Note: the PDK is modified. The flow below ran on ASAP7 with modified .lib files, in which the cells' delays, pin capacitances and power were randomly rescaled. The results are therefore not those of the original ASAP7. The other PDK files (.lef, .gds, wire RC) are unchanged.

<file path="config.mk">
export PLATFORM = asap7
export DESIGN_NAME = btn_event_ctrl
export DESIGN_NICKNAME = d
export VERILOG_FILES = /design/src/rtl/btn_evt_pkg.sv /design/src/rtl/btn_event_ctrl_press_timer.sv /design/src/rtl/btn_event_ctrl.sv
export SDC_FILE = /design/constraint.sdc
export NUM_CORES = 1
export LEC_CHECK = 0
export BUFFER_PORTS_ARGS = -buffer_cell BUFx2_ASAP7_75t_R
export CAP_MARGIN = 20
export CORE_ASPECT_RATIO = 0.5
export CORE_MARGIN = 2
export CORE_UTILIZATION = 50
export CORNER = WC
export DETAILED_ROUTE_END_ITERATION = 10
export PLACE_DENSITY = 0.7
export SETUP_SLACK_MARGIN = 50.0
export SLEW_MARGIN = 20
export SYNTH_ARGS = -nofsm -noshare
export SYNTH_HDL_FRONTEND = slang
export SYNTH_SLANG_ARGS = --single-unit
export WC_NLDM_LIB_FILES = /design/modified/asap7sc7p5t_AO_RVT_SS_nldm_211120.lib /design/modified/asap7sc7p5t_INVBUF_RVT_SS_nldm_220122.lib /design/modified/asap7sc7p5t_OA_RVT_SS_nldm_211120.lib /design/modified/asap7sc7p5t_SIMPLE_RVT_SS_nldm_211120.lib /design/modified/asap7sc7p5t_SEQ_RVT_SS_nldm_220123.lib
</file>
<file path="constraint.sdc">
# times in ps, capacitances in fF
create_clock -name i_clk -period 620 [get_ports i_clk]
set_input_delay 124 -clock i_clk [delete_from_list [all_inputs] [get_ports i_clk]]
set_output_delay 124 -clock i_clk [all_outputs]
set_load 1 [all_outputs]
</file>
<file path="src/rtl/btn_evt_pkg.sv">
// Shared constants for the button press-event scheduler: event codes,
// FSM state encoding and a small parameter helper.
package btn_evt_pkg;

  localparam logic [1:0] EVT_SHORT  = 2'b00;
  localparam logic [1:0] EVT_LONG   = 2'b01;
  localparam logic [1:0] EVT_REPEAT = 2'b10;

  typedef enum logic [1:0] {
    ST_IDLE   = 2'b00,
    ST_HELD   = 2'b01,
    ST_REPEAT = 2'b10
  } state_e;

  function automatic int max_int(input int a, input int b);
    return (a > b) ? a : b;
  endfunction

endpackage

</file>
<file path="src/rtl/btn_event_ctrl_press_timer.sv">
// Hold-time counter: cleared or advanced by the FSM. The hit output flags
// the last cycle before the programmed limit is reached.
module press_timer #(
  parameter int W = 4
) (
  input  logic         clk,
  input  logic         rst_n,
  input  logic         clear,
  input  logic         enable,
  input  logic [W-1:0] limit,
  output logic         hit
);

  logic [W-1:0] cnt_r;

  // Hold counter: clear wins over enable; otherwise the count is held.
  always_ff @(posedge clk or negedge rst_n) begin
    if (!rst_n) begin
      cnt_r <= '0;
    end else if (clear) begin
      cnt_r <= '0;
    end else if (enable) begin
      cnt_r <= cnt_r + W'(1);
    end else begin
      cnt_r <= cnt_r;
    end
  end

  assign hit = (cnt_r == (limit - W'(1)));

endmodule

</file>
<file path="src/rtl/btn_event_ctrl.sv">
// Tracks one debounced button at a time, classifies the press as SHORT,
// LONG or auto-REPEAT and hands events out through a valid/ready register.
module btn_event_ctrl
  import btn_evt_pkg::*;
#(
  parameter int N_BTN         = 5,
  parameter int LONG_CYCLES   = 50_000_000,
  parameter int REPEAT_CYCLES = 10_000_000
) (
  input  logic                     i_clk,
  input  logic                     i_rst_n,
  input  logic [N_BTN-1:0]         i_btn,
  input  logic                     i_evt_ready,
  input  logic                     i_ovf_clr,
  output logic                     o_evt_valid,
  output logic [$clog2(N_BTN)-1:0] o_evt_id,
  output logic [1:0]               o_evt_type,
  output logic                     o_busy,
  output logic                     o_overflow
);

  localparam int IW = $clog2(N_BTN);
  localparam int CW = $clog2(max_int(LONG_CYCLES, REPEAT_CYCLES) + 1);
  localparam logic [CW-1:0] LONG_LIM = CW'(LONG_CYCLES);
  localparam logic [CW-1:0] REP_LIM  = CW'(REPEAT_CYCLES);
  localparam logic          REP_EN   = (REPEAT_CYCLES != 0);

  logic [N_BTN-1:0] btn_q_r;
  logic [N_BTN-1:0] edge_s;
  logic [IW-1:0]    first_s;
  logic [IW-1:0]    sel_r;
  logic             held_s;
  state_e           state_r;
  state_e           state_nxt_s;
  logic             hit_s;
  logic             clear_s;
  logic             enable_s;
  logic [CW-1:0]    limit_s;
  logic             emit_s;
  logic [1:0]       emit_type_s;
  logic             evt_valid_r;
  logic [IW-1:0]    evt_id_r;
  logic [1:0]       evt_type_r;
  logic             busy_r;
  logic             ovf_r;
  logic             ovf_set_s;

  // Previous button levels; all ones so buttons held through reset need a fresh press.
  always_ff @(posedge i_clk or negedge i_rst_n) begin
    if (!i_rst_n) begin
      btn_q_r <= '1;
    end else begin
      btn_q_r <= i_btn;
    end
  end

  assign edge_s = i_btn & ~btn_q_r;
  assign held_s = i_btn[sel_r];

  // Lowest-index rising edge wins.
  always_comb begin
    first_s = '0;
    for (int i = N_BTN - 1; i >= 0; i--) begin
      first_s = edge_s[i] ? IW'(i) : first_s;
    end
  end

  // Latch the tracked button when a press starts from idle.
  always_ff @(posedge i_clk or negedge i_rst_n) begin
    if (!i_rst_n) begin
      sel_r <= '0;
    end else if ((state_r == ST_IDLE) && (|edge_s)) begin
      sel_r <= first_s;
    end else begin
      sel_r <= sel_r;
    end
  end

  // FSM state register and registered busy flag.
  always_ff @(posedge i_clk or negedge i_rst_n) begin
    if (!i_rst_n) begin
      state_r <= ST_IDLE;
      busy_r  <= 1'b0;
    end else begin
      state_r <= state_nxt_s;
      busy_r  <= (state_nxt_s != ST_IDLE);
    end
  end

  // Next-state logic; release always beats the threshold.
  always_comb begin
    state_nxt_s = state_r;
    case (state_r)
      ST_IDLE: begin
        if (|edge_s) begin
          state_nxt_s = ST_HELD;
        end else begin
          state_nxt_s = ST_IDLE;
        end
      end
      ST_HELD: begin
        if (!held_s) begin
          state_nxt_s = ST_IDLE;
        end else if (hit_s) begin
          state_nxt_s = ST_REPEAT;
        end else begin
          state_nxt_s = ST_HELD;
        end
      end
      ST_REPEAT: begin
        if (!held_s) begin
          state_nxt_s = ST_IDLE;
        end else begin
          state_nxt_s = ST_REPEAT;
        end
      end
      default: state_nxt_s = ST_IDLE;
    endcase
  end

  // FSM outputs: event emission and timer control.
  always_comb begin
    emit_s      = 1'b0;
    emit_type_s = EVT_SHORT;
    clear_s     = 1'b1;
    enable_s    = 1'b0;
    limit_s     = LONG_LIM;
    case (state_r)
      ST_IDLE: begin
        clear_s = 1'b1;
      end
      ST_HELD: begin
        limit_s = LONG_LIM;
        if (!held_s) begin
          emit_s      = 1'b1;
          emit_type_s = EVT_SHORT;
        end else if (hit_s) begin
          emit_s      = 1'b1;
          emit_type_s = EVT_LONG;
        end else begin
          clear_s  = 1'b0;
          enable_s = 1'b1;
        end
      end
      ST_REPEAT: begin
        limit_s = REP_LIM;
        if (!held_s) begin
          clear_s = 1'b1;
        end else if (REP_EN && hit_s) begin
          emit_s      = 1'b1;
          emit_type_s = EVT_REPEAT;
        end else begin
          clear_s  = 1'b0;
          enable_s = REP_EN;
        end
      end
      default: begin
        clear_s = 1'b1;
      end
    endcase
  end

  press_timer #(.W(CW)) u_timer (
    .clk    (i_clk),
    .rst_n  (i_rst_n),
    .clear  (clear_s),
    .enable (enable_s),
    .limit  (limit_s),
    .hit    (hit_s)
  );

  // Event register: loads when free or being drained, otherwise holds its contents.
  always_ff @(posedge i_clk or negedge i_rst_n) begin
    if (!i_rst_n) begin
      evt_valid_r <= 1'b0;
      evt_id_r    <= '0;
      evt_type_r  <= EVT_SHORT;
    end else if (emit_s && (!evt_valid_r || i_evt_ready)) begin
      evt_valid_r <= 1'b1;
      evt_id_r    <= sel_r;
      evt_type_r  <= emit_type_s;
    end else if (evt_valid_r && i_evt_ready) begin
      evt_valid_r <= 1'b0;
    end else begin
      evt_valid_r <= evt_valid_r;
    end
  end

  assign ovf_set_s = emit_s & evt_valid_r & ~i_evt_ready;

  // Sticky overflow; a new drop outranks a clear in the same cycle.
  always_ff @(posedge i_clk or negedge i_rst_n) begin
    if (!i_rst_n) begin
      ovf_r <= 1'b0;
    end else if (ovf_set_s) begin
      ovf_r <= 1'b1;
    end else if (i_ovf_clr) begin
      ovf_r <= 1'b0;
    end else begin
      ovf_r <= ovf_r;
    end
  end

  assign o_evt_valid = evt_valid_r;
  assign o_evt_id    = evt_id_r;
  assign o_evt_type  = evt_type_r;
  assign o_busy      = busy_r;
  assign o_overflow  = ovf_r;

endmodule

</file>
<file path="asap7_excerpts/config.mk">
# Excerpt of asap7/config.mk
# The design's config.mk overrides what is set with ?=.
export DONT_USE_CELLS          = *x1p*_ASAP7* *xp*_ASAP7*
export DONT_USE_CELLS          += SDF* ICG*
export MIN_ROUTING_LAYER       ?= M2
export MIN_CLK_ROUTING_LAYER   ?= M4
export MAX_ROUTING_LAYER       ?= M7
</file>
<file path="asap7_excerpts/tech.lef">
# Excerpt of asap7/lef/asap7_tech_1x_201209.lef
LAYER M1
  TYPE ROUTING ;
  DIRECTION VERTICAL ;
  PITCH 0.036 ;
  WIDTH 0.018 ;
END M1
LAYER M2
  TYPE ROUTING ;
  DIRECTION HORIZONTAL ;
  WIDTH 0.018 ;
  PITCH 0.045 0.036 ;
END M2
LAYER M3
  TYPE ROUTING ;
  DIRECTION VERTICAL ;
  PITCH 0.036 ;
  WIDTH 0.018 ;
END M3
LAYER M4
  TYPE ROUTING ;
  DIRECTION HORIZONTAL ;
  PITCH 0.048 ;
  WIDTH 0.024 ;
END M4
LAYER M5
  TYPE ROUTING ;
  DIRECTION VERTICAL ;
  PITCH 0.048 ;
  WIDTH 0.024 ;
END M5
LAYER M6
  TYPE ROUTING ;
  DIRECTION HORIZONTAL ;
  PITCH 0.064 ;
  WIDTH 0.032 ;
END M6
LAYER M7
  TYPE ROUTING ;
  DIRECTION VERTICAL ;
  PITCH 0.064 ;
  WIDTH 0.032 ;
  TYPE ROUTING ;
  DIRECTION VERTICAL ;
END M7
# Excerpt of asap7/lef/asap7sc7p5t_28_R_1x_220121a.lef
SITE asap7sc7p5t
  CLASS CORE ;
  SIZE 0.054 BY 0.270 ;
END asap7sc7p5t
</file>
<file path="asap7_excerpts/setRC.tcl">
# Excerpt of asap7/setRC.tcl
# Resistance in kohm and capacitance in fF, per um of wire. Final timing uses extracted values instead.
set_layer_rc -layer M2 -resistance 4.62311E-02 -capacitance 1.84542E-01
set_layer_rc -layer M3 -resistance 3.63251E-02 -capacitance 1.53955E-01
set_layer_rc -layer M4 -resistance 2.03083E-02 -capacitance 1.89434E-01
set_layer_rc -layer M5 -resistance 1.93005E-02 -capacitance 1.71593E-01
set_layer_rc -layer M6 -resistance 1.18619E-02 -capacitance 1.76146E-01
set_layer_rc -layer M7 -resistance 1.25311E-02 -capacitance 1.47030E-01
set_wire_rc -signal -resistance 3.23151E-02 -capacitance 1.73323E-01
set_wire_rc -clock -resistance 5.13971E-02 -capacitance 1.44549E-01
</file>
<file path="asap7_excerpts/modified/cells.lib">
/* Modified .lib (not the original ASAP7 values) */
/* An excerpt, not the whole library; the values are the modified ones that the flow read. It holds,
   for a selection of cell families, the type with the most total area after synthesis of the first
   run. Some cells of the worst setup path after synthesis of the first run are included. Some of
   that path's arcs have their delay table, with only the index points near the path's slews and
   loads. Where several tables fit an arc's edges, the slowest sets its delay; tables that set no
   delay on this path are left out. The other tables are samples, cut to their first index points.
   Units and nominal conditions, the same in each file, are given once. Everything else is left out.
   */
/* /design/modified/asap7sc7p5t_AO_RVT_SS_nldm_211120.lib (modified) */
library (asap7sc7p5t_AO_RVT_SS_nldm_211120) {
  delay_model : table_lookup;
  capacitive_load_unit (1,ff);
  leakage_power_unit : "1pW";
  time_unit : "1ps";
  voltage_unit : "1V";
  nom_voltage : 0.63;
  lu_table_template (delay_template_7x7_x1) {
    variable_1 : input_net_transition;
    variable_2 : total_output_net_capacitance;
  }
  cell (AO21x1_ASAP7_75t_R) {
    area : 0.08748;
    leakage_power () {
      value : 2856.07;
    }
    pin (Y) {
      direction : output;
      function : "(A1 * A2) + (B)";
      timing () {
        related_pin : "A1";
        timing_sense : positive_unate;
        timing_type : combinational;
        cell_rise (delay_template_7x7_x1) {
          index_1 ("5, 10");
          index_2 ("0.72, 1.44, 2.88");
          values ( \
            "14.7182, 17.8502, 23.6204", \
            "15.4714, 18.6052, 24.3746" \
          );
        }
      }
    }
    pin (A1) {
      direction : input;
      capacitance : 0.617407;
      rise_capacitance : 0.617407;
      fall_capacitance : 0.608472;
    }
    pin (A2) {
      direction : input;
      capacitance : 0.633902;
      rise_capacitance : 0.633617;
      fall_capacitance : 0.633902;
    }
    pin (B) {
      direction : input;
      capacitance : 0.634969;
      rise_capacitance : 0.630409;
      fall_capacitance : 0.634969;
    }
  }
}
/* /design/modified/asap7sc7p5t_INVBUF_RVT_SS_nldm_220122.lib (modified) */
library (asap7sc7p5t_INVBUF_RVT_SS_nldm_211120) {
  lu_table_template (delay_template_7x7_x1) {
    variable_1 : input_net_transition;
    variable_2 : total_output_net_capacitance;
  }
  cell (BUFx2_ASAP7_75t_R) {
    area : 0.0729;
    leakage_power () {
      value : 1923.62;
    }
    pin (Y) {
      direction : output;
      function : "A";
      timing () {
        related_pin : "A";
        timing_sense : positive_unate;
        timing_type : combinational;
        cell_rise (delay_template_7x7_x1) {
          index_1 ("5, 10");
          index_2 ("1.44, 2.88");
          values ( \
            "13.1798, 16.0406", \
            "14.2043, 17.0778" \
          );
        }
      }
    }
    pin (A) {
      direction : input;
      capacitance : 0.592605;
      rise_capacitance : 0.592605;
      fall_capacitance : 0.592459;
    }
  }
  cell (INVx1_ASAP7_75t_R) {
    area : 0.04374;
    leakage_power () {
      value : 1152.67;
    }
    pin (Y) {
      direction : output;
      function : "!A";
      timing () {
        related_pin : "A";
        timing_sense : negative_unate;
        timing_type : combinational;
        cell_rise (delay_template_7x7_x1) {
          index_1 ("5, 10");
          index_2 ("0.72, 1.44");
          values ( \
            "7.84946, 11.5524", \
            "9.24735, 12.9758" \
          );
        }
      }
    }
    pin (A) {
      direction : input;
      capacitance : 0.844998;
      rise_capacitance : 0.844998;
      fall_capacitance : 0.844044;
    }
  }
}
/* /design/modified/asap7sc7p5t_OA_RVT_SS_nldm_211120.lib (modified) */
library (asap7sc7p5t_OA_RVT_SS_nldm_211120) {
  lu_table_template (delay_template_7x7_x1) {
    variable_1 : input_net_transition;
    variable_2 : total_output_net_capacitance;
  }
  cell (OAI21x1_ASAP7_75t_R) {
    area : 0.11664;
    leakage_power () {
      value : 2558.34;
    }
    pin (Y) {
      direction : output;
      function : "(!A1 * !A2) + (!B)";
      timing () {
        related_pin : "A1";
        timing_sense : negative_unate;
        timing_type : combinational;
        cell_rise (delay_template_7x7_x1) {
          index_1 ("5, 10");
          index_2 ("0.72, 1.44, 2.88");
          values ( \
            "8.00941, 10.4878, 15.3685", \
            "8.75714, 11.2238, 16.1395" \
          );
        }
      }
    }
    pin (A1) {
      direction : input;
      capacitance : 1.13106;
      rise_capacitance : 1.13106;
      fall_capacitance : 1.12033;
    }
    pin (A2) {
      direction : input;
      capacitance : 0.961804;
      rise_capacitance : 0.961804;
      fall_capacitance : 0.959749;
    }
    pin (B) {
      direction : input;
      capacitance : 1.28432;
      rise_capacitance : 1.2833;
      fall_capacitance : 1.28432;
    }
  }
}
/* /design/modified/asap7sc7p5t_SIMPLE_RVT_SS_nldm_211120.lib (modified) */
library (asap7sc7p5t_SIMPLE_RVT_SS_nldm_211120) {
  lu_table_template (delay_template_7x7_x1) {
    variable_1 : input_net_transition;
    variable_2 : total_output_net_capacitance;
  }
  power_lut_template (power_template_7x7_x1) {
    variable_1 : input_transition_time;
    variable_2 : total_output_net_capacitance;
  }
  cell (AND2x4_ASAP7_75t_R) {
    area : 0.1458;
    pin (Y) {
      direction : output;
      function : "(A * B)";
      timing () {
        related_pin : "B";
        timing_sense : positive_unate;
        timing_type : combinational;
        cell_rise (delay_template_7x7_x1) {
          index_1 ("10, 20");
          index_2 ("2.88, 5.76");
          values ( \
            "16.4552, 19.7158", \
            "18.3905, 21.6406" \
          );
        }
      }
    }
    pin (A) {
      direction : input;
      capacitance : 1.22913;
      rise_capacitance : 1.22913;
      fall_capacitance : 1.20391;
    }
    pin (B) {
      direction : input;
      capacitance : 1.18019;
      rise_capacitance : 1.17949;
      fall_capacitance : 1.18019;
    }
  }
  cell (AND3x1_ASAP7_75t_R) {
    area : 0.08748;
    leakage_power () {
      value : 1658.58;
    }
    pin (Y) {
      direction : output;
      function : "(A * B * C)";
      internal_power () {
        related_pin : "C";
        rise_power (power_template_7x7_x1) {
          index_1 ("5, 10");
          index_2 ("0.72, 1.44, 2.88");
          values ( \
            "0.0589628, 0.0611539, 0.0634069", \
            "0.0575557, 0.0596981, 0.0619487" \
          );
        }
      }
    }
    pin (A) {
      direction : input;
      capacitance : 0.707782;
      rise_capacitance : 0.705689;
      fall_capacitance : 0.707782;
    }
    pin (B) {
      direction : input;
      capacitance : 0.659362;
      rise_capacitance : 0.659362;
      fall_capacitance : 0.647559;
    }
    pin (C) {
      direction : input;
      capacitance : 0.658342;
      rise_capacitance : 0.658342;
      fall_capacitance : 0.64426;
    }
  }
  cell (NAND2x1_ASAP7_75t_R) {
    area : 0.08748;
    leakage_power () {
      value : 1387.06;
    }
    pin (Y) {
      direction : output;
      function : "(!A) + (!B)";
      timing () {
        related_pin : "A";
        timing_sense : negative_unate;
        timing_type : combinational;
        cell_rise (delay_template_7x7_x1) {
          index_1 ("5, 10, 20");
          index_2 ("0.72, 1.44, 2.88");
          values ( \
            "10.4164, 13.7193, 20.1859", \
            "11.5605, 14.8918, 21.3852", \
            "14.0223, 17.3334, 23.827" \
          );
        }
      }
      internal_power () {
        related_pin : "B";
        rise_power (power_template_7x7_x1) {
          index_1 ("5, 10");
          index_2 ("0.72, 1.44, 2.88");
          values ( \
            "0.133157, 0.137322, 0.140352", \
            "0.127688, 0.132904, 0.136516" \
          );
        }
      }
    }
    pin (A) {
      direction : input;
      capacitance : 1.3966;
      rise_capacitance : 1.3966;
      fall_capacitance : 1.34755;
    }
    pin (B) {
      direction : input;
      capacitance : 1.39591;
      rise_capacitance : 1.39577;
      fall_capacitance : 1.39591;
    }
  }
  cell (NOR2x1_ASAP7_75t_R) {
    area : 0.08748;
    leakage_power () {
      value : 1704.19;
    }
    pin (Y) {
      direction : output;
      function : "(!A * !B)";
      timing () {
        related_pin : "A";
        timing_sense : negative_unate;
        timing_type : combinational;
        cell_rise (delay_template_7x7_x1) {
          index_1 ("5, 10");
          index_2 ("0.72, 1.44, 2.88");
          values ( \
            "8.08793, 10.785, 16.1202", \
            "9.03454, 11.7516, 17.1088" \
          );
        }
      }
    }
    pin (A) {
      direction : input;
      capacitance : 1.30688;
      rise_capacitance : 1.2692;
      fall_capacitance : 1.30688;
    }
    pin (B) {
      direction : input;
      capacitance : 1.32836;
      rise_capacitance : 1.32836;
      fall_capacitance : 1.32596;
    }
  }
  cell (OR3x1_ASAP7_75t_R) {
    area : 0.08748;
    leakage_power () {
      value : 1165.69;
    }
    pin (Y) {
      direction : output;
      function : "(A) + (B) + (C)";
    }
    pin (A) {
      direction : input;
      capacitance : 0.82926;
      rise_capacitance : 0.82926;
      fall_capacitance : 0.828143;
    }
    pin (B) {
      direction : input;
      capacitance : 0.771464;
      rise_capacitance : 0.761507;
      fall_capacitance : 0.771464;
    }
    pin (C) {
      direction : input;
      capacitance : 0.77225;
      rise_capacitance : 0.75876;
      fall_capacitance : 0.77225;
    }
  }
  cell (OR4x1_ASAP7_75t_R) {
    area : 0.10206;
    pin (Y) {
      direction : output;
      function : "(A) + (B) + (C) + (D)";
      timing () {
        related_pin : "D";
        timing_sense : positive_unate;
        timing_type : combinational;
        cell_fall (delay_template_7x7_x1) {
          index_1 ("20, 40");
          index_2 ("1.44, 2.88");
          values ( \
            "52.8183, 60.8944", \
            "55.3737, 63.4434" \
          );
        }
      }
    }
    pin (A) {
      direction : input;
      capacitance : 0.836522;
      rise_capacitance : 0.836522;
      fall_capacitance : 0.832267;
    }
    pin (B) {
      direction : input;
      capacitance : 0.769919;
      rise_capacitance : 0.760256;
      fall_capacitance : 0.769919;
    }
    pin (C) {
      direction : input;
      capacitance : 0.763838;
      rise_capacitance : 0.7519;
      fall_capacitance : 0.763838;
    }
    pin (D) {
      direction : input;
      capacitance : 0.792668;
      rise_capacitance : 0.778089;
      fall_capacitance : 0.792668;
    }
  }
  cell (OR4x2_ASAP7_75t_R) {
    area : 0.11664;
    pin (Y) {
      direction : output;
      function : "(A) + (B) + (C) + (D)";
      timing () {
        related_pin : "A";
        timing_sense : positive_unate;
        timing_type : combinational;
        cell_fall (delay_template_7x7_x1) {
          index_1 ("20, 40");
          index_2 ("2.88, 5.76");
          values ( \
            "58.906, 68.0462", \
            "62.4894, 71.6329" \
          );
        }
      }
      timing () {
        related_pin : "C";
        timing_sense : positive_unate;
        timing_type : combinational;
        cell_fall (delay_template_7x7_x1) {
          index_1 ("10, 20, 40");
          index_2 ("2.88, 5.76, 11.52");
          values ( \
            "62.313, 71.4704, 86.12", \
            "63.8345, 72.9894, 87.588", \
            "66.55, 75.7135, 90.324" \
          );
        }
      }
    }
    pin (A) {
      direction : input;
      capacitance : 0.834132;
      rise_capacitance : 0.834132;
      fall_capacitance : 0.829804;
    }
    pin (B) {
      direction : input;
      capacitance : 0.76673;
      rise_capacitance : 0.758026;
      fall_capacitance : 0.76673;
    }
    pin (C) {
      direction : input;
      capacitance : 0.763148;
      rise_capacitance : 0.752884;
      fall_capacitance : 0.763148;
    }
    pin (D) {
      direction : input;
      capacitance : 0.79016;
      rise_capacitance : 0.776049;
      fall_capacitance : 0.79016;
    }
  }
  cell (OR5x2_ASAP7_75t_R) {
    area : 0.13122;
    pin (Y) {
      direction : output;
      function : "(A) + (B) + (C) + (D) + (E)";
      timing () {
        related_pin : "E";
        timing_sense : positive_unate;
        timing_type : combinational;
        cell_fall (delay_template_7x7_x1) {
          index_1 ("40, 80");
          index_2 ("2.88, 5.76");
          values ( \
            "80.844, 90.9184", \
            "84.9344, 94.98" \
          );
        }
      }
    }
    pin (A) {
      direction : input;
      capacitance : 0.728391;
      rise_capacitance : 0.728391;
      fall_capacitance : 0.717795;
    }
    pin (B) {
      direction : input;
      capacitance : 0.65243;
      rise_capacitance : 0.647038;
      fall_capacitance : 0.65243;
    }
    pin (C) {
      direction : input;
      capacitance : 0.649936;
      rise_capacitance : 0.641501;
      fall_capacitance : 0.649936;
    }
    pin (D) {
      direction : input;
      capacitance : 0.653475;
      rise_capacitance : 0.642135;
      fall_capacitance : 0.653475;
    }
    pin (E) {
      direction : input;
      capacitance : 0.710487;
      rise_capacitance : 0.695565;
      fall_capacitance : 0.710487;
    }
  }
  cell (TIEHIx1_ASAP7_75t_R) {
    area : 0.04374;
    leakage_power () {
      value : 1.55736;
    }
    pin (H) {
      direction : output;
      function : "1";
    }
  }
  cell (XOR2x2_ASAP7_75t_R) {
    area : 0.16038;
    leakage_power () {
      value : 4147.33;
    }
    pin (Y) {
      direction : output;
      function : "(A * !B) + (!A * B)";
      timing () {
        related_pin : "B";
        timing_sense : negative_unate;
        timing_type : combinational;
        when : "A";
        cell_rise (delay_template_7x7_x1) {
          index_1 ("20, 40");
          index_2 ("1.44, 2.88");
          values ( \
            "44.765, 49.7908", \
            "50.344, 55.3559" \
          );
        }
      }
    }
    pin (A) {
      direction : input;
      capacitance : 0.872673;
      rise_capacitance : 0.807012;
      fall_capacitance : 0.872673;
    }
    pin (B) {
      direction : input;
      capacitance : 0.928191;
      rise_capacitance : 0.928191;
      fall_capacitance : 0.919947;
    }
  }
}
/* /design/modified/asap7sc7p5t_SEQ_RVT_SS_nldm_220123.lib (modified) */
library (asap7sc7p5t_SEQ_RVT_SS_nldm_220123) {
  lu_table_template (delay_template_7x7) {
    variable_1 : input_net_transition;
    variable_2 : total_output_net_capacitance;
  }
  power_lut_template (passive_power_template_7x1) {
    variable_1 : input_transition_time;
  }
  cell (DFFASRHQNx1_ASAP7_75t_R) {
    area : 0.37908;
    leakage_power () {
      value : 4084.48;
    }
    pin (QN) {
      direction : output;
      function : "IQN";
      timing () {
        related_pin : "CLK";
        timing_sense : non_unate;
        timing_type : rising_edge;
        cell_fall (delay_template_7x7) {
          index_1 ("5, 10");
          index_2 ("2.88, 5.76, 11.52");
          values ( \
            "60.2585, 72.1775, 91.1238", \
            "61.335, 73.2459, 92.213" \
          );
        }
      }
    }
    pin (CLK) {
      direction : input;
      capacitance : 0.464361;
      rise_capacitance : 0.464361;
      fall_capacitance : 0.463734;
      internal_power () {
        when : "(!D * !RESETN * !SETN * !QN)";
        rise_power (passive_power_template_7x1) {
          index_1 ("5, 10, 20");
          values ( \
            "0.197409, 0.195947, 0.193632" \
          );
        }
      }
    }
    pin (D) {
      direction : input;
      capacitance : 0.564758;
      rise_capacitance : 0.564758;
      fall_capacitance : 0.558212;
    }
    pin (RESETN) {
      direction : input;
      capacitance : 0.753307;
      rise_capacitance : 0.753307;
      fall_capacitance : 0.750141;
    }
    pin (SETN) {
      direction : input;
      capacitance : 1.09826;
      rise_capacitance : 1.09826;
      fall_capacitance : 1.09771;
    }
    ff (IQN,IQNN) {
      clear : "!SETN";
      clocked_on : "CLK";
      next_state : "!D";
      preset : "!RESETN";
    }
  }
}
</file>
Results with the modified .lib:
Use of the excerpt's cells after synthesis of the first run
{ "synth_cell_usage": {"columns": ["cell", "n", "total_area_um2"], "rows": [
  ["DFFASRHQNx1", 44, 16.680],
  ["AND3x1", 20, 1.750],
  ["NAND2x1", 19, 1.662],
  ["XOR2x2", 7, 1.123],
  ["OAI21x1", 9, 1.050],
  ["OR3x1", 12, 1.050],
  ["INVx1", 21, 0.919],
  ["AO21x1", 10, 0.875],
  ["OR4x1", 7, 0.714],
  ["BUFx2", 6, 0.437],
  ["OR4x2", 3, 0.350],
  ["NOR2x1", 3, 0.262],
  ["AND2x4", 1, 0.146],
  ["OR5x2", 1, 0.131],
  ["TIEHIx1", 1, 0.044],
  ["other types (15)", 47, 5.351],
  ["total", 211, 32.543]
]} }

Slew, load and delay along the worst setup path after synthesis of the first run
Ideal clock, no wire load.
{ "synth_path_start": {"path_kind": "reg2reg", "launch_clk_at_ps": 0.0} }
{ "synth_arcs": {"columns": ["cell", "arc", "edges", "input_slew_ps", "output_load_fF", "cell_delay_ps"], "rows": [
  ["DFFASRHQNx1", "CLK -> QN", "rise -> fall", 0.0, 3.93, 63.5],
  ["OR5x2", "E -> Y", "fall -> fall", 40.5, 4.37, 86.1],
  ["OR4x2", "C -> Y", "fall -> fall", 39.4, 4.77, 72.5],
  ["OR4x2", "A -> Y", "fall -> fall", 36.6, 4.82, 68.0],
  ["OR4x1", "D -> Y", "fall -> fall", 36.8, 2.53, 61.1],
  ["XOR2x2", "B -> Y", "fall -> rise", 32.7, 1.18, 47.4],
  ["AND2x4", "B -> Y", "rise -> rise", 15.4, 0.56, 14.9]
]} }
{ "synth_path_end": {"arrival_ps": 413.5, "required_ps": 601.5, "path_slack_ps": 188.0} }

Results with the modified .lib:
==> run_results.csv, run 1 <==
group,metric,value,unit
placement,placed_area,36.3,sq um
logic_synthesis,yosysWarnings,1,
final_layout,drive_gt1_frac,0.232,
pwr,p_int,0.0994,mW
cts,cts-root-buf,"BUFx4",
logic_synthesis,yosysTopAreaCell,"DFFASRHQNx1",
timing,period_needed,450,ps
final_layout,antenna_cells,0,
cts,cts_setup_buffers,0,
timing,fmax,2.22,GHz
cts,cts.clk_slew.worst_paths,22,ps
pwr,pwr-share-seq,0.382,
route,dr.pass1.iters,3,
worst_setup_path,critPathMaxFanout,6,
grt,grt_pass1_wl,837,um
cts,clkSinkCount,44,
worst_setup_path,startpoint_type,"register",
timing,fin_skew,3.84,ps
timing,setup_viol,0,
outcome,status,"finished clean",
worst_setup_path,critical_path_class,"register to register",
timing,drv_slew,0,
logic_synthesis,yosys_register_bits,44,
route,drcViolationCount,0,
grt,groute.usage.overall,0.0410,
timing,hold-worst-slack,48.5,ps
route,vias,2105,
floorplan,core,61.2,sq um
grt,grt_max_degree,45,
final_layout,syn2layout_area_growth,15.0,%
cts,cts_resized,0,
pwr,p_total,0.175,mW
route,drtIter0Drc,60,
logic_synthesis,synthFlopType,"DFFASRHQNx1",
timing,finalHoldViolCount,0,
floorplan,fp.dieW,15.4,um
cts,cts_tree,"done",
pwr,p_per_area,4690,nW/um^2
worst_setup_path,crit_path_frequent_cell,"OR4x2",
final_layout,fin_nets,280,
logic_synthesis,async_flop_share,1.00,
logic_synthesis,yosysSeqAreaShare,0.513,
worst_setup_path,crit_arrival,475,ps
timing,period_share,0.725,
worst_setup_path,cp-end-kind,"register",
worst_setup_path,worstPathRequired,646,ps
cts,h-tree-depth,2,
cts,worstSkewPairLatency,43,ps
cts,hold_buffers,0,
final_layout,fillers,308,
placement,place_congestion,0.540,
pwr,switching_share,0.431,
logic_synthesis,yosys-top-cells-count,"44 x DFFASRHQNx1, 21 x INVx1, 20 x AND3x1",
floorplan,io_pins,17,
pwr,power_frac_comb,0.369,
route,vias_per_cell,6.75,
logic_synthesis,synth.most_common_cell,"DFFASRHQNx1",
floorplan,die_h,9.71,um
min_path,hold_class,"register to register",
timing,relSlewSlack,0.427,
logic_synthesis,syn_inst,211,
pwr,p_clk_frac,0.249,
grt,grt_pass1_vias,1795,
placement,port_buffers,16,
logic_synthesis,synth_area_leaders,"DFFASRHQNx1 51%, AND3x1 5.4%, NAND2x1 5.1%",
worst_setup_path,worstPathCellList,"OR5x2 > OR4x2 > OR4x2 > OR4x1 > XOR2x2 > AND2x4",
timing,setup_tns,0,ps
logic_synthesis,ys_types,30,
flow_run,cap_violations,0,
logic_synthesis,avgSynthCellArea,0.154,sq um
route,wl_per_cell,1.63,um
route,drt_wl_total,507,um
logic_synthesis,netlist.area_leader.share,0.513,
pwr,power.leakage,413,nW
timing,max_slew.worst_pin.slew,184,ps
grt,grt-ovfl-total,0,
floorplan,initial_core_util,0.531,
worst_setup_path,cp_slowest_cell,"OR5x2",
timing,rsz0062_at_grt,"false",
final_layout,final_cell_area,37.4,sq um
final_layout,post-route-util,0.611,
floorplan,fp-row-count,20,
floorplan,die_area,150,sq um
pwr,ir_drop,1750,uV
worst_setup_path,slowest_delay,88,ps
pwr,switchingPower,0.0755,mW
placement,dp_hpwl,381,um
logic_synthesis,syn_area,32.5,sq um
route,drtAntennaViolNets,0,
cts,clk_path_buf_depth,2,
cts,numCtsBuffers,5,
-- final timing paths --
check / startpoint / to / slack [ps] / cells after the start
hold / removal: o_evt_id[0]$_DFFE_PN0P_ / o_evt_id[0]$_DFFE_PN0P_ / 49 / 1
setup reg to reg: u_timer.cnt_r[0]$_DFF_PN0_ / u_timer.cnt_r[23]$_DFF_PN0_ / 170 / 6
setup / recovery: u_timer.cnt_r[0]$_DFF_PN0_ / u_timer.cnt_r[23]$_DFF_PN0_ / 170 / 6
max in group asynchronous: i_rst_n / btn_q_r[4]$_DFF_PN1_ / 443 / 1
hold reg to reg: o_evt_id[0]$_DFFE_PN0P_ / o_evt_id[0]$_DFFE_PN0P_ / 49 / 1
min in group asynchronous: i_rst_n / sel_r[0]$_DFFE_PN0P_ / 115 / 1
-- layer usage --
metal,global-route usage,vias to the layer above,part of all wire,routed length (um)
M1,-,800,-,-
M2,0.102,1178,0.44,224
M3,0.0707,115,0.45,227
M4,0.0165,12,0.079,40
M5,0.0127,0,0.030,15
M6,0,0,0,0
M7,0,-,0,0
-- critical path, delay by kind of cell (launching register included) --
| kind | cells | cell delay [ps] |
|---|---|---|
| flip-flops | 1 | 70 |
| AND/OR/NAND/NOR | 5 | 312 |
| XOR/XNOR | 1 | 48 |
-- cells in the final DEF (no fill, tap or decap), types with 4 or more instances in the layout --
cell	count
DFFASRHQNx1	44
TIEHIx1	44
INVx1	21
AND3x1	20
NAND2x1	19
BUFx2	16
AND2x2	14
OR3x1	12
AO21x1	10
OAI21x1	9
OR4x1	7
XOR2x2	7
BUFx4	5
OR2x4	4
OR2x2	4
-- metrics by stage --
| stage | std cells | setup WS (ps) |
|---|---|---|
| after global placement | 304 | 180 |
| after CTS | 312 | 171 |
| after global routing | 312 | 164 |
| after detailed placement | 304 | 174 |
| final | 312 | 170 |
| after floorplan | 254 | 188 |
-- final cells by class --
cell class,instances,area (sq um),share of cell area
sequential,44,16.7,0.446
multi-input combinational,139,14.5,0.387
tie,44,1.92,0.0514
timing repair buffer,16,1.17,0.0312
tap,40,1.17,0.0312
clock buffer,8,1.09,0.0292
inverter,21,0.919,0.0246
-- power groups by stage --
| stage | clock (mW) | combinational (mW) | sequential [mW] |
|---|---|---|---|
| global placement | 0 | 0.0650 | 0.0676 |
| floorplan | 0 | 0.0557 | 0.0666 |
| global route | 0.0463 | 0.0687 | 0.0676 |
| detailed placement | 0 | 0.0650 | 0.0679 |
| finish | 0.0436 | 0.0647 | 0.0670 |
| CTS | 0.0442 | 0.0652 | 0.0670 |
-- sequential cells by signal, indices dropped and copies added, names as in the netlist --
name and flops:
sel_r 3, o_evt_valid 1, o_evt_type 2, btn_q_r 5
o_evt_id 3, u_timer.cnt_r 26, o_overflow 1, state_r 2
o_busy 1
-- cells by family (layout without fill, tap and decap cells) --
kind of cell | count (synthesis) | count (layout) | synth area share
xor+xnor | 9 | 9 | 0.0444
compound gates | 35 | 35 | 0.123
other cells | 1 | 44 | 0.00134
simple gates | 95 | 95 | 0.277
buf+inv | 27 | 45 | 0.0417
flops | 44 | 44 | 0.513
(Power assumes the default switching activity.)
==> run 2, diff against run 1 <==
==> constraint.sdc (replaced) <==
# times in ps, capacitances in fF
create_clock -name i_clk -period 420 [get_ports i_clk]
set_input_delay 84 -clock i_clk [delete_from_list [all_inputs] [get_ports i_clk]]
set_output_delay 84 -clock i_clk [all_outputs]
set_load 1 [all_outputs]
Results with the modified .lib:
==> run 2 against run 1 <==
Against the previous run:
- clock power grew 22%
- worst hold slack worse by 5.9 ps
- first-iteration DRC count grew 27%
- critical path depth stayed put
- clock-buffer cell count did not move
- sequential power increased by 45%
- combinational power is 58% higher
- sequential share of layout area decreased by 1.4 points
- fmax rose by 18%
- global-route usage is 0.51 points higher
- worst setup slack worse by 130 ps
- die area stayed put
- critical path type unchanged
- critical endpoint is now u_timer.cnt_r[25]$_DFF_PN0_
- largest power group is now combinational cells
==> run_results.csv, run 2 (same netlist as run 1, synthesis figures left out) <==
group,metric,value,unit
outcome,status,"finished clean",
placement,place_congestion,0.563,
timing,setup_viol,0,
floorplan,die_h,9.71,um
final_layout,fin_nets,299,
grt,grt_pass1_vias,2045,
worst_setup_path,crit_path_frequent_cell,"OR4x2",
grt,grt_max_degree,45,
worst_setup_path,crit_arrival,407,ps
final_layout,top_regs,"u_timer.cnt_r (26), btn_q_r (5)",
worst_setup_path,worstPathCellList,"OR5x2 > OR4x2 > OR4x2 > OR4x2 > XOR2x2 > AND2x2",
floorplan,die_area,150,sq um
cts,numCtsBuffers,5,
flow_run,cap_violations,0,
placement,post-place-ws,27.5,ps
floorplan,io_pins,17,
timing,fin_skew,3.19,ps
route,vias,2228,
worst_setup_path,critPathLaunch,"u_timer.cnt_r[4]$_DFF_PN0_",
worst_setup_path,critPathMaxFanout,3,
final_layout,layout_common_cells,"44 x DFFASRHQNx1, 44 x TIEHIx1, 36 x BUFx2, 21 x INVx1, 20 x AND3x1",
timing,rsz0062_at_grt,"true",
timing,period_needed,380,ps
pwr,p_per_area,6530,nW/um^2
worst_setup_path,path_delay_family,"simple AND/OR/NAND/NOR gates",
route,dr.pass1.iters,4,
cts,clk_path_buf_depth,2,
cts,clkSinkCount,44,
cts,cts.clk_slew.worst_paths,21,ps
pwr,ir_drop,3000,uV
worst_setup_path,cp_slowest_cell,"OR5x2",
route,drtIter0Drc,76,
min_path,min_from,"i_btn[4]",
cts,cts_tree,"done",
timing,max_slew.worst_pin.slew,182,ps
timing,period_share,0.905,
timing,relSlewSlack,0.431,
worst_setup_path,critical_path_class,"register to register",
grt,grt-ovfl-total,0,
worst_setup_path,slowest_delay,73,ps
grt,groute.usage.overall,0.0460,
pwr,p_total,0.252,mW
route,drt_wl_total,553,um
route,wl_per_cell,1.67,um
min_path,hold_class,"input pin to register",
placement,port_buffers,16,
placement,placed_area,36.9,sq um
cts,worstSkewPairLatency,44,ps
worst_setup_path,crit_buf_inv,0,
final_layout,syn2layout_area_growth,18.7,%
timing,hold-worst-slack,42.6,ps
final_layout,fillers,316,
worst_setup_path,startpoint_type,"register",
route,vias_per_cell,6.73,
final_layout,final_cell_area,38.6,sq um
final_layout,top_register,"u_timer.cnt_r",
floorplan,fp.dieW,15.4,um
grt,grt_pass1_wl,935,um
worst_setup_path,worstPathRequired,447,ps
route,drcViolationCount,0,
timing,setup_ws,39.8,ps
placement,dp_hpwl,397,um
worst_setup_path,r2r_start,"u_timer.cnt_r[4]$_DFF_PN0_",
timing,drv_slew,0,
final_layout,largest_reg_flops,26,
route,drtAntennaViolNets,0,
floorplan,initial_core_util,0.531,
floorplan,core,61.2,sq um
final_layout,drive_gt1_frac,0.285,
cts,h-tree-depth,2,
pwr,power.leakage,438,nW
floorplan,fp-row-count,20,
timing,fmax,2.63,GHz
final_layout,antenna_cells,0,
worst_setup_path,cp-end-kind,"register",
timing,finalHoldViolCount,0,
cts,cts-root-buf,"BUFx4",
[run 2: cell count changes in the layout (fill, tap and decap cells not counted), sizes merged]
cell / previous run / this run
BUF: 24 / 43
[run 2: metrics by stage]
stage / TNS (ps) / util / instances
floorplan: -13.1 / - / 254
global placement: 0 / 0.603 / 312
detailed placement: 0 / 0.603 / 312
CTS: 0 / 0.626 / 327
global route: 0 / 0.631 / 331
finish: 0 / 0.631 / 331
[run 2: worst paths after layout]
kind                       slack (ps)                          end  cells after the start
max                                40  u_timer.cnt_r[25]$_DFF_PN0_                      6
min                                43         btn_q_r[4]$_DFF_PN1_                      1
max reg2reg                        40  u_timer.cnt_r[25]$_DFF_PN0_                      6
min reg2reg                        49      o_evt_id[2]$_DFFE_PN0P_                      1
max in group asynchronous         274         btn_q_r[3]$_DFF_PN1_                      1
min in group asynchronous          81   u_timer.cnt_r[2]$_DFF_PN0_                      1
[run 2: worst reg2reg max path: cells and delay by family, from the launching register on]
kind	cells	stage delay, ps
xor gates and xnor gates	1	42
DFF	1	56
and+or+nand+nor	5	267
[run 2: where the power goes]
part	total, mW	switching (mW)	leakage (nW)	internal, mW
Clock	0.0532	0.0306	13.7	0.0226
Sequential	0.0974	0.0155	90.7	0.0818
Combinational	0.102	0.0662	334	0.0352
Total	0.252	0.112	438	0.140
[run 2: per-layer routing]
layer	wire length (um)	share of wire	GRT usage
M7	0	0	0
M6	0	0	0
M5	7	0.013	0.00676
M4	58	0.10	0.0229
M3	274	0.50	0.0898
M2	213	0.39	0.105
[run 2: area by class of cell]
class                           instances  area, sq um  share of cell area
Inverter                               21        0.919              0.0238
Timing Repair Buffer                   35         2.57              0.0664
Tap cell                               40         1.17              0.0302
Multi-Input combinational cell        139         14.5               0.376
Clock buffer                            8        0.831              0.0215
Tie cell                               44         1.92              0.0498
Sequential cell                        44         16.7               0.432
[run 2: what timing repair did]
item / in CTS / in global routing
pin swaps: 9 / 8
endpoints found under the setup margin: 5 / 13
gates resized for setup: 2 / 1
cloned: 0 / 0
setup buffers: 7 / 4
hold buffers: 0 / 0
endpoints found under the hold margin: 0 / 0
==> run 3, diff against run 2 <==
--- a/config.mk
+++ b/config.mk
@@ -12,10 +12,12 @@
 export CORE_UTILIZATION = 50
 export CORNER = WC
 export DETAILED_ROUTE_END_ITERATION = 10
-export PLACE_DENSITY = 0.7
+export PLACE_DENSITY = 0.69
 export SETUP_SLACK_MARGIN = 50.0
 export SLEW_MARGIN = 20
 export SYNTH_ARGS = -nofsm -noshare
 export SYNTH_HDL_FRONTEND = slang
+export SYNTH_HIERARCHICAL = 1
+export SYNTH_MINIMUM_KEEP_SIZE = 0
 export SYNTH_SLANG_ARGS = --single-unit
 export WC_NLDM_LIB_FILES = /design/modified/asap7sc7p5t_AO_RVT_SS_nldm_211120.lib /design/modified/asap7sc7p5t_INVBUF_RVT_SS_nldm_220122.lib /design/modified/asap7sc7p5t_OA_RVT_SS_nldm_211120.lib /design/modified/asap7sc7p5t_SIMPLE_RVT_SS_nldm_211120.lib /design/modified/asap7sc7p5t_SEQ_RVT_SS_nldm_220123.lib
Results with the modified .lib:
==> run 3 against run 2 <==
Against the previous run:
- the flow now finishes with violations (setup timing)
- global-route usage is 1.7 points higher
- area after synthesis grew 43%
- synthesized cell count increased by 57%
- sequential cell count did not move
- sequential share of layout area fell by 16 points
- power increased by 27%
- critical path depth rose by 11
- worst setup slack got worse by 160 ps
- worst hold slack improved by 4.5 ps
- final cell count increased by 79%
- clock power grew 36%
- clock-buffer cell count fell by 1
- critical endpoint is now u_timer/cnt_r[16]$_DFFE_PN0P_
- largest cell class is now multi-input combinational cells
==> run_results.csv, run 3 <==
group,metric,value,unit
outcome,status,"finished with violations",
outcome,violations,"setup timing",
cts,clkSinkCount,44,
floorplan,fp.dieW,17.6,um
final_layout,fin_nets,551,
floorplan,fp-row-count,24,
pwr,p_clk_frac,0.226,
timing,rsz0062_at_grt,"true",
placement,post-place-cells,564,
route,dr.pass1.iters,4,
worst_setup_path,worstSetupPathDepth,17,
flow_run,cap_violations,0,
final_layout,top_register,"u_timer/cnt_r",
worst_setup_path,cp_slowest_cell,"OR4x1",
placement,place_congestion,0.561,
logic_synthesis,synth_area_leaders,"DFFASRHQNx1 36%, XOR2x2 9.0%, XNOR2x2 6.9%",
logic_synthesis,yosysTopAreaCell,"DFFASRHQNx1",
timing,drv_slew,0,
final_layout,largest_reg_flops,26,
cts,cts_tree,"done",
timing,setup_ws,-125,ps
worst_setup_path,crit_path_frequent_cell,"INVx2",
timing,fmax,1.84,GHz
cts,clk_path_buf_depth,2,
floorplan,die_area,191,sq um
logic_synthesis,netlist.area_leader.share,0.358,
pwr,power.leakage,835,nW
logic_synthesis,syn_area,46.6,sq um
final_layout,post-route-util,0.701,
worst_setup_path,startpoint_type,"register",
logic_synthesis,synthFlopType,"DFFASRHQNx1",
logic_synthesis,async_flop_share,1.00,
route,wl_per_cell,1.61,um
route,wl_m4,78,um
final_layout,layout_common_cells,"91 x BUFx2, 70 x TIEHIx1, 44 x DFFASRHQNx1, 38 x TIELOx1, 26 x XOR2x2",
logic_synthesis,yosysSeqAreaShare,0.358,
logic_synthesis,syn_inst,331,
worst_setup_path,cp-end-kind,"register",
pwr,switching_share,0.441,
final_layout,layout_commonest_cell,"BUFx2",
worst_setup_path,worstPathCellList,"INVx2 > AND2x6 > INVx8 > XOR2x2 > OA211x2 > AND3x1 > OA22x2 > AND4x2 > AOI21x1 > NAND2x2 > INVx2 > INVx2 > OR5x1 > OR4x1 > OR4x1 > XOR2x2 > AND2x2",
pwr,pwr-share-seq,0.269,
pwr,p_per_area,5200,nW/um^2
route,drt_wl_total,949,um
worst_setup_path,r2r_cells,17,
cts,numCtsBuffers,5,
worst_setup_path,path_delay_family,"simple AND/OR/NAND/NOR gates",
logic_synthesis,yosys_register_bits,44,
timing,period_share,1.30,
logic_synthesis,avgSynthCellArea,0.141,sq um
route,wl_m3,500,um
floorplan,initial_core_util,0.530,
min_path,hold_depth,1,
pwr,power_frac_comb,0.505,
worst_setup_path,critical_path_class,"register to register",
route,maxUsedRoutingLayer,"M5",
cts,h-tree-depth,2,
route,vias,3657,
timing,setup_tns,-1963,ps
logic_synthesis,ys_types,39,
route,vias_per_cell,6.19,
route,drcViolationCount,0,
pwr,p_int,0.178,mW
placement,port_buffers,16,
final_layout,syn2layout_area_growth,32.1,%
timing,relSlewSlack,0.337,
final_layout,top_regs,"u_timer/cnt_r (26), btn_q_r (5)",
grt,grt_pass1_wl,1560,um
timing,setup_viol,26,
logic_synthesis,synth.most_common_cell,"DFFASRHQNx1",
placement,dp_hpwl,748,um
grt,groute.usage.overall,0.0628,
cts,cts-root-buf,"BUFx4",
cts,worstSkewPairLatency,46,ps
cts,cts.clk_slew.worst_paths,25,ps
min_path,hold_class,"register to register",
grt,grt_max_degree,45,
timing,max_slew.worst_pin.slew,212,ps
logic_synthesis,yosysWarnings,33,
worst_setup_path,crit_arrival,572,ps
final_layout,antenna_cells,0,
timing,fin_skew,3.92,ps
final_layout,final_cells,591,
route,wl_m2,364,um
timing,finalHoldViolCount,0,
floorplan,io_pins,17,
worst_setup_path,worstPathRequired,447,ps
route,drtIter0Drc,82,
route,drtAntennaViolNets,0,
pwr,ir_drop,1970,uV
worst_setup_path,slowest_delay,63,ps
placement,post-place-ws,-132,ps
floorplan,core,87.8,sq um
final_layout,drive_gt1_frac,0.420,
pwr,switchingPower,0.141,mW
grt,grt_pass1_vias,3461,
timing,period_needed,545,ps
floorplan,die_h,10.8,um
worst_setup_path,crit_buf_inv,4,
cts,hold_buffers,0,
logic_synthesis,yosys-top-cells-count,"44 x DFFASRHQNx1, 26 x XOR2x2, 25 x INVx1",
worst_setup_path,critPathMaxFanout,7,
grt,grt-ovfl-total,0,
run 3: cell type report:
| type | instances | area (sq um) |
|---|---|---|
| fill | 472 | 26.3 |
| timing repair buffer | 112 | 8.76 |
| clock inverter | 1 | 0.0583 |
| tap | 48 | 1.40 |
| tie | 108 | 4.72 |
| multi-input combinational | 242 | 27.3 |
| inverter | 29 | 1.46 |
| sequential | 44 | 16.7 |
| clock buffer | 7 | 1.12 |
run 3: path summary, 6_finish.rpt:
kind	slack, ps	startpoint	endpoint
max reg2reg	-125	state_r[1]$_DFF_PN0_	u_timer/cnt_r[16]$_DFFE_PN0P_
max in group asynchronous	281	i_rst_n	btn_q_r[2]$_DFF_PN1_
min in group asynchronous	80	i_rst_n	o_evt_id[2]$_DFFE_PN0P_
min reg2reg	47	o_evt_type[1]$_DFFE_PN0P_	o_evt_type[1]$_DFFE_PN0P_
min	47	o_evt_type[1]$_DFFE_PN0P_	o_evt_type[1]$_DFFE_PN0P_
max	-125	state_r[1]$_DFF_PN0_	u_timer/cnt_r[16]$_DFFE_PN0P_
run 3: per-layer routing:
metal  vias up  global-route usage
M7           -                   0
M6           0                   0
M5           0             0.00666
M4          11              0.0225
M3         148               0.137
M2        2019               0.135
M1        1479                   -
run 3: cell families after synthesis:
family / synth area share
buffers and inverters: 0.0532
DFF: 0.358
AOI/OAI and AO/OA: 0.139
and+or+nand+nor: 0.288
xor gates and xnor gates: 0.158
other: 0.00282
run 3: power groups by stage:
stage | sequential (mW) | clock, mW | combinational (mW)
6_report | 0.0860 | 0.0724 | 0.162
5_1_grt | 0.0867 | 0.0754 | 0.169
4_1_cts | 0.0861 | 0.0721 | 0.159
3_5_place_dp | 0.0873 | 0 | 0.149
3_3_place_gp | 0.0873 | 0 | 0.148
2_1_floorplan | 0.0894 | 0 | 0.105
run 3: repair_timing:
action | CTS | global route
pin swaps | 26 | 8
setup endpoints to repair | 29 | 31
resized for setup | 16 | 5
setup buffers | 14 | 5
run 3: per-stage QoR:
step           hold slack (ps)  total power, mW  area [sq um]
2_1_floorplan             45.0            0.194          51.3
3_3_place_gp              46.6            0.235          58.5
3_5_place_dp              46.9            0.237          58.5
4_1_cts                   46.4            0.317          61.0
5_1_grt                   48.4            0.331          61.5
6_report                  47.1            0.320          61.5
